<file path="config.mk">
export PLATFORM = ihp-sg13g2
export DESIGN_NAME = fifo_wr_arbiter_flat
export DESIGN_NICKNAME = d
export VERILOG_FILES = /design/src/rtl/fifo_wr_arbiter_pkg.sv /design/src/rtl/fifo_wr_arbiter_if.sv /design/src/rtl/rr_priority_pick.sv /design/src/rtl/fifo_wr_arbiter.sv /design/src/flat_wrapper.sv
export SDC_FILE = /design/constraint.sdc
export NUM_CORES = 1
export LEC_CHECK = 0
export BUFFER_PORTS_ARGS = -buffer_cell sg13g2_buf_2
export CORE_AREA = 35 35 98 101
export CTS_CLUSTER_SIZE = 6
export DETAILED_ROUTE_END_ITERATION = 16
export DIE_AREA = 0 0 133 136
export PLACE_DENSITY = 0.82
export SLEW_MARGIN = 20
export SYNTH_ARGS = -nofsm -noshare
export SYNTH_HDL_FRONTEND = slang
export SYNTH_SLANG_ARGS = --single-unit
</file>
<file path="constraint.sdc">
create_clock -name clk -period 3.05 [get_ports clk]
set_input_delay 0.4575 -clock clk [delete_from_list [all_inputs] [get_ports clk]]
set_output_delay 0.4575 -clock clk [all_outputs]
set_load 0.1 [all_outputs]
</file>
<file path="src/rtl/fifo_wr_arbiter_pkg.sv">
`default_nettype none
// ============================================================================
//  Module   : fifo_wr_arbiter_pkg
//  Purpose  : Shared types, defaults and width helpers for the FIFO write
//             arbiter and the FIFO instance it feeds.
//  Revision : 1.0  initial release
// ============================================================================
package fifo_wr_arbiter_pkg;

  // Defaults shared with the FIFO instance.
  localparam int c_def_width = 8;
  localparam int c_def_n     = 4;
  localparam int c_def_burst = 4;

  // Arbiter mode: no burst in progress, or owner is mid-burst.
  typedef enum logic [0:0] {
    IDLE = 1'b0,
    HOLD = 1'b1
  } arb_mode_e;

  // Width of an index into N requesters (at least one bit).
  function automatic int f_owner_w(input int n);
    return (n > 1) ? $clog2(n) : 1;
  endfunction

  // Width of a counter that must hold the value BURST.
  function automatic int f_cnt_w(input int burst);
    return (burst > 0) ? $clog2(burst + 1) : 1;
  endfunction

endpackage
`default_nettype wire

</file>
<file path="src/rtl/fifo_wr_arbiter_if.sv">
`default_nettype none
// ============================================================================
//  Module   : fifo_wr_arbiter_if
//  Purpose  : Producer request/grant bundle plus the FIFO write port.
//             slave  = arbiter side, master = producers/FIFO side.
//  Revision : 1.0  initial release
// ============================================================================
interface fifo_wr_arbiter_if #(
  parameter int N     = 4,
  parameter int WIDTH = 8
);
  logic [N-1:0]       req;
  logic [N*WIDTH-1:0] req_data;
  logic [N-1:0]       gnt;
  logic               fifo_full;
  logic               fifo_wr_en;
  logic [WIDTH-1:0]   fifo_wr_data;

  modport slave (
    input  req, req_data, fifo_full,
    output gnt, fifo_wr_en, fifo_wr_data
  );

  modport master (
    output req, req_data, fifo_full,
    input  gnt, fifo_wr_en, fifo_wr_data
  );
endinterface
`default_nettype wire

</file>
<file path="src/rtl/rr_priority_pick.sv">
`default_nettype none
// ============================================================================
//  Module   : rr_priority_pick
//  Purpose  : Combinational rotating priority encoder. Returns the first set
//             request searching start, start+1, ... modulo N.
//  Revision : 1.0  initial release
// ============================================================================
module rr_priority_pick #(
  parameter int N  = 4,
  parameter int IW = 2
) (
  input  logic [N-1:0]  req,
  input  logic [IW-1:0] start,
  output logic [N-1:0]  pick,
  output logic [IW-1:0] pick_idx,
  output logic          any
);

  int            w_idx;
  logic [IW-1:0] w_sel;

  // Walk the requests from start with wrap-around; the first hit wins.
  always_comb begin
    pick     = '0;
    pick_idx = '0;
    any      = 1'b0;
    w_idx    = 0;
    w_sel    = '0;
    for (int k = 0; k < N; k++) begin
      w_idx = int'(start) + k;
      if (w_idx >= N) w_idx = w_idx - N;
      w_sel = w_idx[IW-1:0];
      if (!any && req[w_sel]) begin
        any         = 1'b1;
        pick_idx    = w_sel;
        pick[w_sel] = 1'b1;
      end
    end
  end

endmodule
`default_nettype wire

</file>
<file path="src/rtl/fifo_wr_arbiter.sv">
`default_nettype none
// ============================================================================
//  Module   : fifo_wr_arbiter
//  Purpose  : Shares one FIFO write port among N producers using round-robin
//             with bounded bursts. Zero-latency grant, never writes on full.
//  Revision : 1.0  initial release
// ============================================================================
module fifo_wr_arbiter
  import fifo_wr_arbiter_pkg::*;
#(
  parameter int WIDTH = c_def_width,
  parameter int N     = c_def_n,
  parameter int BURST = c_def_burst
) (
  input  logic              clk,
  input  logic              rst,
  fifo_wr_arbiter_if.slave  bus
);

  localparam int              c_ow    = f_owner_w(N);
  localparam int              c_cw    = f_cnt_w(BURST);
  localparam logic [c_ow-1:0] c_last  = c_ow'(N - 1);
  localparam logic [c_cw-1:0] c_burst = c_cw'(BURST);

  logic [c_ow-1:0] r_owner, w_owner_nxt;
  logic [c_cw-1:0] r_cnt,   w_cnt_nxt;
  arb_mode_e       r_mode,  w_mode_nxt;

  logic [c_ow-1:0] w_start;
  logic [N-1:0]    w_pick;
  logic [c_ow-1:0] w_pick_idx;
  logic            w_any;
  logic            w_hold;
  logic [c_ow-1:0] w_win;
  logic            w_grant;

  // Search begins just after the last owner so the owner itself is last.
  assign w_start = (r_owner == c_last) ? '0 : r_owner + 1'b1;

  rr_priority_pick #(
    .N  (N),
    .IW (c_ow)
  ) u_pick (
    .req      (bus.req),
    .start    (w_start),
    .pick     (w_pick),
    .pick_idx (w_pick_idx),
    .any      (w_any)
  );

  // Burst continuation overrides rotation while the owner has budget left.
  assign w_hold  = (r_mode == HOLD) && bus.req[r_owner] && (r_cnt < c_burst);
  assign w_win   = w_hold ? r_owner : w_pick_idx;
  assign w_grant = (w_hold || w_any) && !bus.fifo_full && !rst;

  // Drive grant and FIFO write port straight from the selection.
  always_comb begin
    bus.gnt          = '0;
    bus.fifo_wr_data = '0;
    bus.fifo_wr_en   = w_grant;
    if (w_grant) begin
      bus.gnt          = w_hold ? (N'(1) << r_owner) : w_pick;
      bus.fifo_wr_data = bus.req_data[int'(w_win)*WIDTH +: WIDTH];
    end
  end

  // Next owner/count/mode; a full FIFO freezes everything so bursts resume.
  always_comb begin
    w_owner_nxt = r_owner;
    w_cnt_nxt   = r_cnt;
    w_mode_nxt  = r_mode;
    if (w_grant) begin
      w_mode_nxt = HOLD;
      if ((w_win == r_owner) && (r_cnt < c_burst)) begin
        w_cnt_nxt = r_cnt + 1'b1;
      end else begin
        w_owner_nxt = w_win;
        w_cnt_nxt   = c_cw'(1);
      end
    end else if (!bus.fifo_full && (bus.req == '0)) begin
      w_mode_nxt = IDLE;
      w_cnt_nxt  = '0;
    end
  end

  // State register; reset makes requester 0 the top priority.
  always_ff @(posedge clk) begin
    if (rst) begin
      r_owner <= c_last;
      r_cnt   <= '0;
      r_mode  <= IDLE;
    end else begin
      r_owner <= w_owner_nxt;
      r_cnt   <= w_cnt_nxt;
      r_mode  <= w_mode_nxt;
    end
  end

endmodule
`default_nettype wire

</file>
<file path="src/flat_wrapper.sv">
// flat-port wrapper written by rule: the top's interface ports become plain ports
module fifo_wr_arbiter_flat import fifo_wr_arbiter_pkg::*;
#(
  parameter int WIDTH = c_def_width,
  parameter int N     = c_def_n,
  parameter int BURST = c_def_burst
)
  (clk, rst, bus_req, bus_req_data, bus_fifo_full, bus_gnt, bus_fifo_wr_en, bus_fifo_wr_data);
  fifo_wr_arbiter_if #(.N(N), .WIDTH(WIDTH)) bus_i ();
  input  logic clk;
  input  logic rst;
  input wire logic [$bits(bus_i.req)-1:0] bus_req;
  input wire logic [$bits(bus_i.req_data)-1:0] bus_req_data;
  input wire logic [$bits(bus_i.fifo_full)-1:0] bus_fifo_full;
  output wire logic [$bits(bus_i.gnt)-1:0] bus_gnt;
  output wire logic [$bits(bus_i.fifo_wr_en)-1:0] bus_fifo_wr_en;
  output wire logic [$bits(bus_i.fifo_wr_data)-1:0] bus_fifo_wr_data;
  assign bus_i.req = bus_req;
  assign bus_i.req_data = bus_req_data;
  assign bus_i.fifo_full = bus_fifo_full;
  assign bus_gnt = bus_i.gnt;
  assign bus_fifo_wr_en = bus_i.fifo_wr_en;
  assign bus_fifo_wr_data = bus_i.fifo_wr_data;
  fifo_wr_arbiter #(.WIDTH(WIDTH), .N(N), .BURST(BURST)) u_core (.clk(clk), .rst(rst), .bus(bus_i));
endmodule
</file>
==> impl_metrics.yaml, run 1 <==
status:
  status: "finished, final reports clean"
cts:
  clk_latency_ns: 0.14
  ctsHoldBuffers: 0
  cts_buffers: 3
  clockRootBuffer: "buf_2"
  h-tree-depth: 1
  cts_resized: 0
  clock_sinks: 6
  cts_tree: "built"
  cts_setup_buffers: 0
  cts.clk_slew.worst_paths_ns: 0.04
  ctsLongestPathBuffers: 2
finish:
  multiInputGateArea_mm2: 0.00147
  fillers: 219
  antenna_cells: 0
  nNetsFinal: 275
  final_cells: 234
  final_cell_mix: "55 x buf_2, 22 x nand2_1, 16 x a21oi_1"
  drive_gt1_share_pct: 24.4
  final_common_cell: "buf_2"
  regArea_um2: 294
  area_growth_pct: 23.9
floorplan:
  die_h_um: 136
  core_area_mm2: 0.00380
  rows: 16
  dieArea_mm2: 0.0181
  die_x_um: 133
  taps: 0
  boundaryPins: 52
  start_util_pct: 52.0
global_routing:
  grt_pass1_wl_um: 8690
  grt_use_total_pct: 4.35
  first_global_vias: 1338
  antenna_found_initial: 0
  grt_max_degree: 9
  grt_overflow_total: 0
timing:
  final.min_clock_period_ns: 2.59
  drv_fanout: 0
  tns_ns: 0
  max_slew_margin_pct: 83.9
  worst_pin_slew_ns: 0.403
  rsz0062_at_grt: "no"
  drv_slew: 0
  fin_skew_ns: 0.00125
  fmax_mhz: 387
  holdWs_ns: 0.313
  fin_crit_sh_pct: 84.8
  finalSetupViolCount: 0
  hold_viol: 0
synth:
  avgSynthCellArea_um2: 11.3
  synthCells: 175
  ys_warn_count: 1
  yosys.cell_types.count: 27
  syn_area_mm2: 0.00198
  ys.flop_type: "dfrbpq_1"
  synth-seq-cells: 6
  ys_seq_area_share_pct: 14.9
power_and_ir_drop:
  power.density_mw_per_mm2: 214
  internal_power_mw: 0.272
  ir_drop_mv: 2.48
  pwr-share-comb_pct: 68.9
  power_frac_seq_pct: 24.1
  clkPwrFrac_pct: 7.0
  p_leak_nw: 96.6
  switching_share_pct: 48.1
  power.switching_mw: 0.252
detailed_routing:
  via_per_inst: 5.81
  drt-total-wl_um: 5920
  detail_route.wl_per_cell_um: 25.3
  wl_metal2_um: 2340
  route.detailed.drc: 0
  dr_wl_metal3_um: 3400
  vias: 1359
  first_pass_iters: 4
  antenna_left: 0
  drt_iter0_drc: 70
  route.metal4.wl_um: 181
place:
  port-buffer-count: 51
  place_inst: 231
  gp_congestion: 0.614
  place_hpwl_um: 5150
flow_run:
  maxCapViolCount: 0
setup_path:
  arrival_ns: 2.13
  critPathKind: "input port to primary output"
  crit_path_end_kind: "primary output"
  crit_fanout: 8
  cp.required_ns: 2.59
  start_kind: "input port"
min_path:
  hold_path.class: "register to register"
## flip-flops by register name, summed over array words and instances, names as in the netlist
name            count
u_core.r_owner      2
u_core.r_mode       1
u_core.r_cnt        3
## metal layers
layer   up-vias  part of all wire [%]  track usage (%)
Metal2      595                    40             8.49
Metal4        0                   3.1                0
Metal1      727                     -                -
Metal5        -                     0                0
Metal3       37                    57             8.81
## area by class of cell
type                            instances  share of cell area [%]
Clock buffer                            3                    1.11
Tie cell                                6                    1.78
Multi-Input combinational cell        146                    60.2
Timing Repair Buffer                   65                    23.1
Inverter                                8                    1.78
Sequential cell                         6                    12.0
## final timing paths
check	start	endpoint	slack, ns	cells past startpoint
hold reg to reg	u_core.r_cnt[2]$_SDFFE_PP0P_	u_core.r_cnt[2]$_SDFFE_PP0P_	0.31	2
setup reg to reg	u_core.r_owner[0]$_SDFFE_PP1P_	u_core.r_cnt[2]$_SDFFE_PP0P_	1.31	8
setup / recovery	bus_req[0]	bus_fifo_wr_data[3]	0.46	12
hold / removal	u_core.r_cnt[2]$_SDFFE_PP0P_	u_core.r_cnt[2]$_SDFFE_PP0P_	0.31	2
## worst max-delay path: stages
cell and delay (ns):
buf_2 0.06, buf_1 0.13, nor2_1 0.15, nand4_1 0.18, nor2b_1 0.12, a22oi_1 0.21
buf_2 0.19, buf_1 0.16, nand2b_1 0.10, a21oi_1 0.06, a21o_1 0.13, buf_2 0.19
## per-stage QoR
step / area [um^2] / util [%] / power [mW] / worst slack, ns
global route: 2450 / 64.4 / 0.555 / 0.340
CTS: 2450 / 64.4 / 0.523 / 0.480
detailed placement: 2420 / 63.6 / 0.485 / 0.481
finish: 2450 / 64.4 / 0.524 / 0.464
floorplan: 2010 / - / 0.419 / 0.652
global placement: 2420 / 63.6 / 0.481 / 0.567
## power by group through the flow
stage	Clock (mW)	Combinational [mW]	Sequential, mW
finish	0.0367	0.361	0.126
floorplan	0	0.298	0.121
global placement	0	0.354	0.127
CTS	0.0384	0.359	0.126
global route	0.0421	0.386	0.127
detailed placement	0	0.358	0.127
## kinds of logic (layout without fill, tap and decap cells)
| kind of cell | count (synthesis) | count (layout) | share of synthesized area (%) |
|---|---|---|---|
| buf+inv | 22 | 76 | 10.2 |
| simple gates | 86 | 86 | 38.2 |
| mux | 11 | 11 | 10.1 |
| flops | 6 | 6 | 14.9 |
| compound gates | 49 | 49 | 26.3 |
| other cells | 1 | 6 | 0.367 |
## cell usage after synthesis, types with 6 or more instances
cell | count | area, um^2
a21oi_1 | 16 | 145
inv_1 | 8 | 43.5
o21ai_1 | 12 | 109
nand4_1 | 6 | 65.3
nand2b_1 | 13 | 118
nor2_1 | 14 | 102
and2_1 | 7 | 63.5
dfrbpq_1 | 6 | 294
mux2_1 | 11 | 200
buf_2 | 9 | 81.6
a21o_1 | 10 | 127
a22oi_1 | 6 | 65.1
nand2_1 | 22 | 160
(Power assumes the default switching activity.)
==> inputs of run 2 (changes only) <==
CORE_AREA = unset   (was 35 35 98 101)
CORE_MARGIN = 35   (was unset)
CORE_UTILIZATION = 46   (was unset)
DIE_AREA = unset   (was 0 0 133 136)
PLACE_DENSITY = 0.79   (was 0.82)
clock period = 2.2 ns   (was 3.05 ns; I/O delays follow)
==> impl_metrics.yaml, run 2 (same netlist as run 1, synthesis figures left out) <==
floorplan:
  dieArea_mm2: 0.0184
  rows: 16
  taps: 0
  boundaryPins: 52
  start_util_pct: 50.0
  die_x_um: 136
  core_area_mm2: 0.00395
  die_h_um: 136
finish:
  drive_gt1_share_pct: 25.3
  reg_top3: "u_core.r_cnt x3, u_core.r_owner x2, u_core.r_mode x1"
  largest_register: "u_core.r_cnt"
  finish.utilization_pct: 70.4
  nNetsFinal: 278
  final_cell_mix: "49 x buf_2, 22 x nand2_1, 16 x a21oi_1"
  antenna_cells: 0
  fin_area_mm2: 0.00278
  largest_reg_flops: 3
  area_growth_pct: 40.7
  final_common_cell: "buf_2"
  final_cells: 237
detailed_routing:
  detail_route.wl_per_cell_um: 25.7
  antenna_left: 0
  drt_iter0_drc: 56
  via_per_inst: 5.90
  route.detailed.drc: 0
  drt-total-wl_um: 6100
  first_pass_iters: 4
  vias: 1399
min_path:
  hold_path.class: "register to register"
  hold_depth: 2
timing:
  max_slew_margin_pct: 85.3
  rsz0062_at_grt: "no"
  fin_crit_sh_pct: 95.1
  drv_fanout: 0
  worst_pin_slew_ns: 0.368
  fin_skew_ns: 0.00141
  setup_slack_ns: 0.108
  tns_ns: 0
  finalSetupViolCount: 0
  holdWs_ns: 0.316
  drv_slew: 0
  fmax_mhz: 478
  hold_viol: 0
  final.min_clock_period_ns: 2.09
cts:
  cts_buffers: 3
  clk_latency_ns: 0.14
  h-tree-depth: 1
  cts_tree: "built"
  clockRootBuffer: "buf_2"
  ctsLongestPathBuffers: 2
  clock_sinks: 6
  cts.clk_slew.worst_paths_ns: 0.04
global_routing:
  grt_overflow_total: 0
  antenna_found_initial: 0
  grt_use_total_pct: 4.45
  grt_pass1_wl_um: 9000
  grt_max_degree: 9
  first_global_vias: 1380
setup_path:
  slowest_delay_ns: 0.20
  cp.depth: 11
  critPathTopFamily: "buffers and inverters"
  start_kind: "input port"
  critPathKind: "input port to primary output"
  crit_fanout: 8
  cp_common_cell: "buf_1"
  reg2reg_depth: 8
  reg2reg_slack_ns: 0.55
  crit_path_end_kind: "primary output"
  cp.required_ns: 1.87
  cp_slowest_cell: "mux2_1"
  cp_cell_sequence: "buf_2 -> buf_1 -> or2_1 -> nand3_1 -> nand4_1 -> a22oi_1 -> buf_8 -> buf_1 -> mux2_1 -> a21o_1 -> buf_16"
  path_buf_inv: 5
  arrival_ns: 1.76
place:
  port-buffer-count: 51
  dp_slack_ns: 0.109
  place_inst: 234
  place_area_mm2: 0.00275
  gp_congestion: 0.593
  place_hpwl_um: 5330
power_and_ir_drop:
  power.density_mw_per_mm2: 303
  ir_drop_mv: 3.49
  total_power_mw: 0.844
  p_leak_nw: 98.2
flow_run:
  maxCapViolCount: 0
status:
  status: "finished, final reports clean"
## run 2: cell types whose count changed in the layout (fill, tap and decap cells not counted)
cell | before | now
buf_16 | 0 | 8
buf_2 | 55 | 49
buf_8 | 0 | 1
## run 2: timing repair
action / in CTS / in global routing
hold buffers: 0 / 0
endpoints found under the hold margin: 0 / 0
setup endpoints to repair: 0 / 7
resized for setup: 0 / 2
setup buffers: 0 / 0
## run 2: cell type report
type	instances	area (um^2)
Clock buffer	3	27.2
Fill cell	202	1170
Inverter	8	43.5
Multi-Input combinational cell	146	1470
Sequential cell	6	294
Tie cell	6	43.5
Timing Repair Buffer	68	898
## run 2: tightest hold or removal path, stage by stage (launching register included)
cell,delay (ns)
dfrbpq_1,0.19
nand2_1,0.04
a21oi_1,0.05
## run 2: path summary, 6_finish.rpt
check,start,endpoint
setup / recovery,bus_req[1],bus_fifo_wr_data[3]
hold / removal,u_core.r_cnt[2]$_SDFFE_PP0P_,u_core.r_cnt[2]$_SDFFE_PP0P_
setup reg to reg,u_core.r_owner[0]$_SDFFE_PP1P_,u_core.r_owner[1]$_SDFFE_PP1P_
hold reg to reg,u_core.r_cnt[2]$_SDFFE_PP0P_,u_core.r_cnt[2]$_SDFFE_PP0P_
## run 2: power by group
group,internal [mW],switching (mW)
registers,0.162,0.0128
logic,0.287,0.330
clock network,0.0267,0.0240
total,0.476,0.367
## run 2: per-layer routing
layer	GRT usage, %	up-vias	routed length [um]
Metal4	0	0	196
Metal1	-	733	-
Metal2	9.26	624	2650
Metal5	0	-	0
Metal3	8.57	42	3250
==> inputs of run 3 (changes only) <==
CORE_UTILIZATION = 47   (was 46)
SYNTH_HIERARCHICAL = 1   (was unset)
==> impl_metrics.yaml, run 3 <==
status:
  status: "finished, final reports clean"
cts:
  clk_latency_ns: 0.14
  ctsLongestPathBuffers: 2
  h-tree-depth: 1
  cts_tree: "built"
  cts.clk_slew.worst_paths_ns: 0.04
  clock_sinks: 6
  clockRootBuffer: "buf_2"
  cts_buffers: 3
synth:
  netlist_top_cells_count: "24 x o21ai_1, 20 x a21oi_1, 18 x and2_1, 18 x nor2b_1, 13 x mux2_1"
  synth.top_cell.area_share_pct: 14.1
  ys.flop_type: "dfrbpq_1"
  syn_area_mm2: 0.00208
  yosys.cell_types.count: 24
  synthTopCellsByArea: "dfrbpq_1 14%, mux2_1 11%, o21ai_1 10%"
  avgSynthCellArea_um2: 11.4
  ys_seq_area_share_pct: 14.1
  synthCells: 183
  yosysTopAreaCell: "dfrbpq_1"
  ys_warn_count: 5
  yosysMostFrequentCell: "o21ai_1"
  synth-seq-cells: 6
floorplan:
  start_util_pct: 51.9
  rows: 16
  die_h_um: 137
  boundaryPins: 52
  dieArea_mm2: 0.0186
  die_x_um: 137
  core_area_mm2: 0.00401
  taps: 0
power_and_ir_drop:
  power.density_mw_per_mm2: 235
  p_leak_nw: 93.6
  total_power_mw: 0.676
  ir_drop_mv: 2.22
finish:
  final_common_cell: "buf_2"
  drive_gt1_share_pct: 24.2
  reg_top3: "u_core/r_cnt x3, u_core/r_owner x2, u_core/r_mode x1"
  area_growth_pct: 38.7
  nNetsFinal: 285
  antenna_cells: 0
  largest_register: "u_core/r_cnt"
  largest_reg_flops: 3
  fillers: 209
  final_cell_mix: "48 x buf_2, 24 x o21ai_1, 20 x a21oi_1"
  finish.utilization_pct: 72.0
  fin_area_mm2: 0.00288
  final_cells: 244
timing:
  holdWs_ns: 0.313
  fmax_mhz: 480
  tns_ns: 0
  max_slew_margin_pct: 87.0
  final.min_clock_period_ns: 2.09
  fin_skew_ns: 0.000308
  worst_pin_slew_ns: 0.327
  setup_slack_ns: 0.115
  drv_fanout: 0
  drv_slew: 0
  hold_viol: 0
  finalSetupViolCount: 0
  fin_crit_sh_pct: 94.8
detailed_routing:
  vias: 1412
  antenna_left: 0
  drt_iter0_drc: 84
  drt-total-wl_um: 6230
  route.detailed.drc: 0
  first_pass_iters: 4
  detail_route.wl_per_cell_um: 25.5
  via_per_inst: 5.79
place:
  gp_congestion: 0.499
  dp_slack_ns: 0.0967
  port-buffer-count: 51
  place_inst: 238
  place_area_mm2: 0.00281
  place_hpwl_um: 5330
setup_path:
  cp.required_ns: 1.87
  arrival_ns: 1.76
  critPathKind: "register to primary output"
  start_kind: "register"
  crit_fanout: 8
  crit_path_end_kind: "primary output"
flow_run:
  maxCapViolCount: 0
global_routing:
  grt_max_degree: 9
  first_global_vias: 1385
  grt_pass1_wl_um: 9240
  grt_use_total_pct: 4.42
  grt_overflow_total: 0
  antenna_found_initial: 0
min_path:
  hold_path.class: "register to register"
==> run 3: cell types whose count changed in the layout (fill, tap and decap cells not counted), moves of 9 or more <==
cell / before / now
o21ai_1: 12 / 24
nand2b_1: 13 / 4
nand2_1: 22 / 12
and2_1: 7 / 17
nor2b_1: 5 / 18
nor2_1: 14 / 3
==> run 3: per-layer routing <==
layer | wire [um] | track usage, % | vias up
Metal2 | 3890 | 12.9 | 633
Metal3 | 2230 | 5.57 | 28
Metal5 | 0 | 0 | -
Metal4 | 110 | 0 | 0
Metal1 | - | - | 751
==> run 3: layout make-up <==
| cell class | count | area (um^2) | area share (%) |
|---|---|---|---|
| Multi-Input combinational cell | 154 | 1600 | 55.4 |
| Inverter | 9 | 49.0 | 1.70 |
| Timing Repair Buffer | 66 | 873 | 30.3 |
| Sequential cell | 6 | 294 | 10.2 |
| Tie cell | 6 | 43.5 | 1.51 |
| Clock buffer | 3 | 27.2 | 0.944 |
==> run 3: path summary, 6_finish.rpt <==
kind,start,end,slack (ns),cells past startpoint
setup / recovery,u_core/r_owner[0]$_SDFFE_PP1P_,bus_fifo_wr_data[6],0.11,10
hold / removal,u_core/r_mode$_SDFFE_PP0P_,u_core/r_mode$_SDFFE_PP0P_,0.31,1
setup reg to reg,u_core/r_owner[0]$_SDFFE_PP1P_,u_core/r_cnt[1]$_SDFFE_PP0P_,0.57,10
hold reg to reg,u_core/r_mode$_SDFFE_PP0P_,u_core/r_mode$_SDFFE_PP0P_,0.31,1
==> run 3: cell families (layout without fill, tap and decap cells) <==
kind of cell | after synthesis | count (layout) | synth area share, %
and+or+nand+nor | 79 | 79 | 34.5
DFF | 6 | 6 | 14.1
buffers and inverters | 22 | 78 | 9.16
xor gates and xnor gates | 3 | 3 | 2.09
muxes | 13 | 13 | 11.3
other | 1 | 6 | 0.349
AOI/OAI and AO/OA | 59 | 59 | 28.4
==> run 3: where the power goes <==
group	internal, mW	switching (mW)	total, mW
Combinational	0.214	0.251	0.465
Sequential	0.155	0.00523	0.160
Clock	0.0268	0.0241	0.0509
Total	0.395	0.281	0.676
==> run 3: worst max-delay path, cell delays in order, from the launching register on <==
cell and delay, ns:
dfrbpq_1 0.24, xor2_1 0.19, buf_1 0.15, buf_1 0.14
inv_1 0.06, a22oi_1 0.18, nand3_1 0.14, nand2_1 0.06
and2_2 0.16, a21o_1 0.17, buf_16 0.11
==> run 3: repair_timing <==
action	in CTS	in global routing
setup buffers	2	1
hold buffers	0	0
pin swaps	1	1
resized for setup	0	4
setup endpoints to repair	4	8
